<file path="config.mk">
export PLATFORM = asap7
export DESIGN_NAME = motoro3_pwm_len_seq
export DESIGN_NICKNAME = d
export VERILOG_FILES = /design/src/rtl/motoro3_pwm_len_seq.sv
export SDC_FILE = /design/constraint.sdc
export NUM_CORES = 1
export LEC_CHECK = 0
export ABC_AREA = 1
export CORE_ASPECT_RATIO = 0.6
export CORE_UTILIZATION = 30
export CORNER = BC
export DETAILED_ROUTE_END_ITERATION = 8
export DONT_BUFFER_PORTS = 1
export MAX_ROUTING_LAYER = M5
export PLACE_DENSITY = 0.44
export SLEW_MARGIN = 20
export SYNTH_ARGS = -nofsm -noshare
export SYNTH_HDL_FRONTEND = slang
export SYNTH_SLANG_ARGS = --single-unit
</file>
<file path="constraint.sdc">
# times in ps, capacitances in fF
create_clock -name clk -period 810 [get_ports clk]
set_input_delay 81 -clock clk [delete_from_list [all_inputs] [get_ports clk]]
set_output_delay 81 -clock clk [all_outputs]
set_load 10 [all_outputs]
</file>
<file path="src/rtl/motoro3_pwm_len_seq.sv">
// PWM length lookup and period counter for 6-step commutation.
// Step/mode/period are double-buffered and only take effect at a period wrap.
module motoro3_pwm_len_seq #(
  parameter int          LEN_W    = 16,
  parameter int          STEP_W   = 4,
  parameter int          MAX_STEP = 6,
  parameter int unsigned L6       = 17560,
  parameter int unsigned L12      = 8628,
  parameter int unsigned L24      = 4295
) (
  input  logic              clk,
  input  logic              rst,
  input  logic              step_vld,
  input  logic [STEP_W-1:0] step_in,
  input  logic [1:0]        mode_in,
  input  logic [LEN_W-1:0]  slLen,
  output logic [LEN_W-1:0]  plLen,
  output logic [2:0]        pwm_hi,
  output logic [2:0]        en_lo,
  output logic              wrap
);

  logic [LEN_W-1:0] lk_len;
  logic [2:0]       lk_hi, lk_lo;

  logic [LEN_W-1:0] pend_len;
  logic [2:0]       pend_hi, pend_lo;

  logic [LEN_W-1:0] cnt, per_act;
  logic [2:0]       act_hi, act_lo;

  logic             roll;
  logic [LEN_W-1:0] nxt_cnt, nxt_per, nxt_pl;
  logic [2:0]       nxt_hi, nxt_lo;

  // Invalid step or mode 3 resolves to coast with zero length.
  always_comb begin
    lk_len = '0;
    lk_hi  = 3'b000;
    lk_lo  = 3'b000;
    if (mode_in != 2'd3 && step_in != '0 && step_in <= STEP_W'(MAX_STEP)) begin
      case (mode_in)
        2'd0:    lk_len = LEN_W'(L6);
        2'd1:    lk_len = LEN_W'(L12);
        default: lk_len = LEN_W'(L24);
      endcase
      case (step_in)
        STEP_W'(1): begin lk_hi = 3'b001; lk_lo = 3'b010; end
        STEP_W'(2): begin lk_hi = 3'b001; lk_lo = 3'b100; end
        STEP_W'(3): begin lk_hi = 3'b010; lk_lo = 3'b100; end
        STEP_W'(4): begin lk_hi = 3'b010; lk_lo = 3'b001; end
        STEP_W'(5): begin lk_hi = 3'b100; lk_lo = 3'b001; end
        STEP_W'(6): begin lk_hi = 3'b100; lk_lo = 3'b010; end
        default:    begin lk_hi = 3'b000; lk_lo = 3'b000; lk_len = '0; end
      endcase
    end
  end

  // An idle counter (per_act == 0) rolls every cycle so the shadows keep tracking.
  always_comb begin
    roll    = (per_act == '0) || (cnt == per_act - LEN_W'(1));
    nxt_cnt = cnt + LEN_W'(1);
    nxt_per = per_act;
    nxt_pl  = plLen;
    nxt_hi  = act_hi;
    nxt_lo  = act_lo;
    if (roll) begin
      nxt_cnt = '0;
      nxt_per = slLen;
      nxt_pl  = (pend_len < slLen) ? pend_len : slLen;
      nxt_hi  = pend_hi;
      nxt_lo  = pend_lo;
    end
  end

  // Outputs are computed from next state so they line up with cnt.
  always_ff @(posedge clk) begin
    if (rst) begin
      pend_len <= '0;
      pend_hi  <= 3'b000;
      pend_lo  <= 3'b000;
      cnt      <= '0;
      per_act  <= '0;
      plLen    <= '0;
      act_hi   <= 3'b000;
      act_lo   <= 3'b000;
      pwm_hi   <= 3'b000;
      en_lo    <= 3'b000;
      wrap     <= 1'b0;
    end else begin
      if (step_vld) begin
        pend_len <= lk_len;
        pend_hi  <= lk_hi;
        pend_lo  <= lk_lo;
      end
      cnt     <= nxt_cnt;
      per_act <= nxt_per;
      plLen   <= nxt_pl;
      act_hi  <= nxt_hi;
      act_lo  <= nxt_lo;
      pwm_hi  <= (nxt_per != '0 && nxt_cnt < nxt_pl) ? nxt_hi : 3'b000;
      en_lo   <= (nxt_per != '0) ? nxt_lo : 3'b000;
      wrap    <= (nxt_per != '0) && (nxt_cnt == nxt_per - LEN_W'(1));
    end
  end

endmodule

</file>
==> flow_summary.ini <==
[routing]
detail_route.iter0.violations = 133
drtAntennaViolNets = 0
routed-via-count = 6383
drc_errors = 0
vias_per_cell = 6.86
firstDrtPassIters = 4
drt-total-wl_um = 2340
drt-wirelength-per-cell_um = 2.51

[clocking]
number_of_buffers_inserted_by_post_cts_setup_repair = 0
cts_htree_levels = 3
clk_transition_reported_paths_ps = 12
cts_inserted_buffers = 9
cts_tree = built
worstSkewPairLatency_ps = 44
post_cts_resized = 0
clock_sink_total = 73
ctsRootBufferMaster = BUFx8_ASAP7_75t_R
cts.hold.buffers_added = 0
clk_path_buf_depth = 2

[floorplan]
fp.dieH_um = 15.9
coreArea_um2 = 318
design.die.area_um2 = 398
floorplan.initialDensity = 0.302
die_w_um = 25.1
io_pins = 48
num_rows = 51

[power_and_ir_drop]
power.sequential.fraction = 0.133
sw_frac_of_total = 0.536
power-per-cell-area_nw_per_um2 = 15300
power.static_leakage_nw = 68.0
share_clk_of_total_power = 0.105
ir_worst_vdd_mv = 3.71
pwr-share-comb = 0.762
net-switching-power_w = 0.000819
p_int_w = 0.000708

[logic_synthesis]
synthAdderAreaFrac = 0.00820
post_synth_num_cell_types = 36
synth-main-ff-cell = DFFHQNx1_ASAP7_75t_R
syn-cell-area_um2 = 96.0
yosysWarningCount = 1
synth_seq_cells = 73
yosys-top-cells-area = DFFHQNx1_ASAP7_75t_R (22%), NAND2x1_ASAP7_75t_R (10%), NOR2x1_ASAP7_75t_R (10%)
synthDominantAreaCellType = DFFHQNx1_ASAP7_75t_R
synth.avg_cell_area_um2 = 0.115
synth.net_count = 860
yosysTopAreaCellShare = 0.222
yosys.area_share.simple = 0.415
synth_xor_area_frac = 0.0977
synth_cells = 835
ys_async_sr_fraction = 0
synth_compound_gate_area_share = 0.165
largest_family_of_logic_cells_by_synthesized_area = simple AND/OR/NAND/NOR gates
synth_seq_area_share = 0.222

[sta]
max_clock_freq_mhz = 1950
final_min_period_over_clock_period = 0.632
worst_slew_margin_rel = 0.307
hold_viol_final = 0
min_period_ps = 512
timing.setup.tns_ps = 0
worstMarginPinSlew_ps = 222
rsz0062_at_grt = false
report.final.setup_viol = 0
count_of_final_max_slew_check_failures = 0
final.setup.worst_slack_ps = 298
final.setup_skew_ps = 2.94
fin_hold_ws_ps = 34.2

[setup_path]
ff2ff_path_depth = 20
reg2reg_slack_ps = 298
crit_path_end_kind = flip-flop
crit_path_max_fanout = 16
criticalPathCategory = reg2reg
worst_r2r_src = per_act[1]
worstPathArrival_ps = 544
timing.rr.end = pwm_hi[0]
worst-endpoint-required_ps = 842
worst_setup_sp_type = flip-flop

[min_path]
whs_path_depth = 1
hold_end = act_lo[2]
timing.hold.worst.start = act_lo[2]
timing.hold.worst.class = reg2reg

[place]
port_buffers = 0
gp_congestion = 0.612
post-place-ws_ps = 297
hpwlAfterDp_um = 1920
dp.cells = 914

[global_route]
vias_in_the_first_global_route = 5602
first_pass_grt_wire_length_um = 3410
globalRouteOverflowTotal = 0
track_usage = 0.0945
largest_net_degree_at_the_start_of_global_routing = 39

[finish]
area_growth_syn_to_layout_pct = 4.04
fillerInstances = 1523
layout-drive-gt1-share = 0.232
final_cells = 930
nNetsFinal = 848
antenna-diode-count = 0

[job]
max_cap_viol_count = 0

[status]
outcome = complete, no violations
-- metal layers --
| metal | vias up | wire [µm] | global-route usage |
|---|---|---|---|
| M7 | - | 0 | - |
| M6 | 0 | 0 | - |
| M5 | 0 | 74 | 0.0159 |
| M4 | 51 | 181 | 0.0290 |
| M3 | 253 | 825 | 0.105 |
| M2 | 3500 | 1260 | 0.209 |
| M1 | 2579 | - | - |
-- registers in the layout (all words and copies together) (netlist names) --
signal,count
act_hi,3
pwm_hi,3
plLen,16
act_lo,3
pend_lo,3
pend_len,6
en_lo,3
wrap,1
pend_hi,3
per_act,16
cnt,16
-- area by class of cell --
| type | instances | area (µm²) | share of cell area |
|---|---|---|---|
| multi-input cells | 600 | 65.8 | 0.659 |
| clock buffers | 15 | 3.11 | 0.0311 |
| repair buffers | 8 | 0.875 | 0.00876 |
| clock inverters | 1 | 0.0729 | 0.000730 |
| well taps | 102 | 2.97 | 0.0298 |
| inverters | 131 | 5.73 | 0.0574 |
| flip-flops and latches | 73 | 21.3 | 0.213 |
-- Yosys cell counts, types with 2 or more instances --
cell type             count
OA211x2_ASAP7_75t_R       3
MAJx2_ASAP7_75t_R         6
BUFx6f_ASAP7_75t_R        5
AND4x1_ASAP7_75t_R        3
AO221x1_ASAP7_75t_R       2
AO21x1_ASAP7_75t_R       32
XOR2x1_ASAP7_75t_R        5
DFFHQNx1_ASAP7_75t_R     73
AOI22x1_ASAP7_75t_R       3
NAND2x2_ASAP7_75t_R      30
NAND3x1_ASAP7_75t_R      25
OAI21x1_ASAP7_75t_R      49
NOR2x1_ASAP7_75t_R      114
BUFx2_ASAP7_75t_R        17
XOR2x2_ASAP7_75t_R       45
BUFx3_ASAP7_75t_R         5
OA21x2_ASAP7_75t_R       17
OR4x1_ASAP7_75t_R         3
AO22x1_ASAP7_75t_R        4
AND3x1_ASAP7_75t_R       27
AOI21x1_ASAP7_75t_R      25
OR3x1_ASAP7_75t_R         2
NOR2x2_ASAP7_75t_R       12
INVx1_ASAP7_75t_R       131
AND5x1_ASAP7_75t_R        3
AND2x2_ASAP7_75t_R       44
NAND2x1_ASAP7_75t_R     115
AO32x1_ASAP7_75t_R        7
BUFx12f_ASAP7_75t_R       2
NOR3x1_ASAP7_75t_R       13
XNOR2x2_ASAP7_75t_R       8
-- metrics by stage --
step,util,instance area (µm²),total power (W)
global placement,0.303,96.3,0.00137
detailed placement,0.304,96.7,0.00137
finish,0.315,99.9,0.00153
floorplan,-,96.0,0.00129
CTS,0.315,99.9,0.00154
global route,0.315,99.9,0.00159
-- worst max-delay path by stage --
stage / startpoint / endpoint / slack, ps / cells past startpoint
after floorplan: per_act[1] / wrap / 416 / 21
after global placement: per_act[1] / wrap / 253 / 19
after detailed placement: per_act[1] / wrap / 297 / 21
after CTS: per_act[1] / pwm_hi[0] / 299 / 20
after global routing: per_act[1] / pwm_hi[0] / 275 / 20
final: per_act[1] / pwm_hi[0] / 298 / 20
-- cell usage in the layout, fill, tap and decap left out, drive strengths merged, types with 23 or more instances in the layout --
cell and instances:
NAND2 145, INV 132, NOR2 126, DFFHQN 73, XOR2 50, OAI21 49
AND2 45, AO21 32, AND3 27, AOI21 25, NAND3 25, BUF 23
-- worst max-delay path: stages, from the launching register on --
cell,delay (ps)
DFFHQNx1_ASAP7_75t_R,51
NAND2x2_ASAP7_75t_R,22
NOR2x2_ASAP7_75t_R,27
NAND2x2_ASAP7_75t_R,25
NOR2x2_ASAP7_75t_R,18
NAND2x2_ASAP7_75t_R,14
NOR2x1_ASAP7_75t_R,57
AOI21x1_ASAP7_75t_R,46
BUFx10_ASAP7_75t_R,29
BUFx6f_ASAP7_75t_R,18
BUFx3_ASAP7_75t_R,21
NAND2x1_ASAP7_75t_R,9
NAND2x1_ASAP7_75t_R,16
NOR2x2_ASAP7_75t_R,14
NAND2x1_ASAP7_75t_R,16
NOR2x2_ASAP7_75t_R,21
NAND2x2_ASAP7_75t_R,22
OAI21x1_ASAP7_75t_R,12
INVx1_ASAP7_75t_R,14
NAND2x1_ASAP7_75t_R,18
NOR3x1_ASAP7_75t_R,12
-- power by group through the flow --
stage	clock (W)	sequential [W]	combinational (W)
final	0.000160	0.000204	0.00116
after global routing	0.000167	0.000205	0.00122
after global placement	0	0.000209	0.00116
after floorplan	0	0.000202	0.00109
after CTS	0.000163	0.000204	0.00117
after detailed placement	0	0.000209	0.00117
-- cell families (layout without fill, tap and decap cells) --
family / Yosys count / in the layout
compound gates: 143 / 143
xor+xnor: 58 / 58
fa+ha+maj: 6 / 6
buf+inv: 162 / 155
flops: 73 / 73
simple gates: 393 / 393
Note: power is estimated with default switching activity, not from simulation.
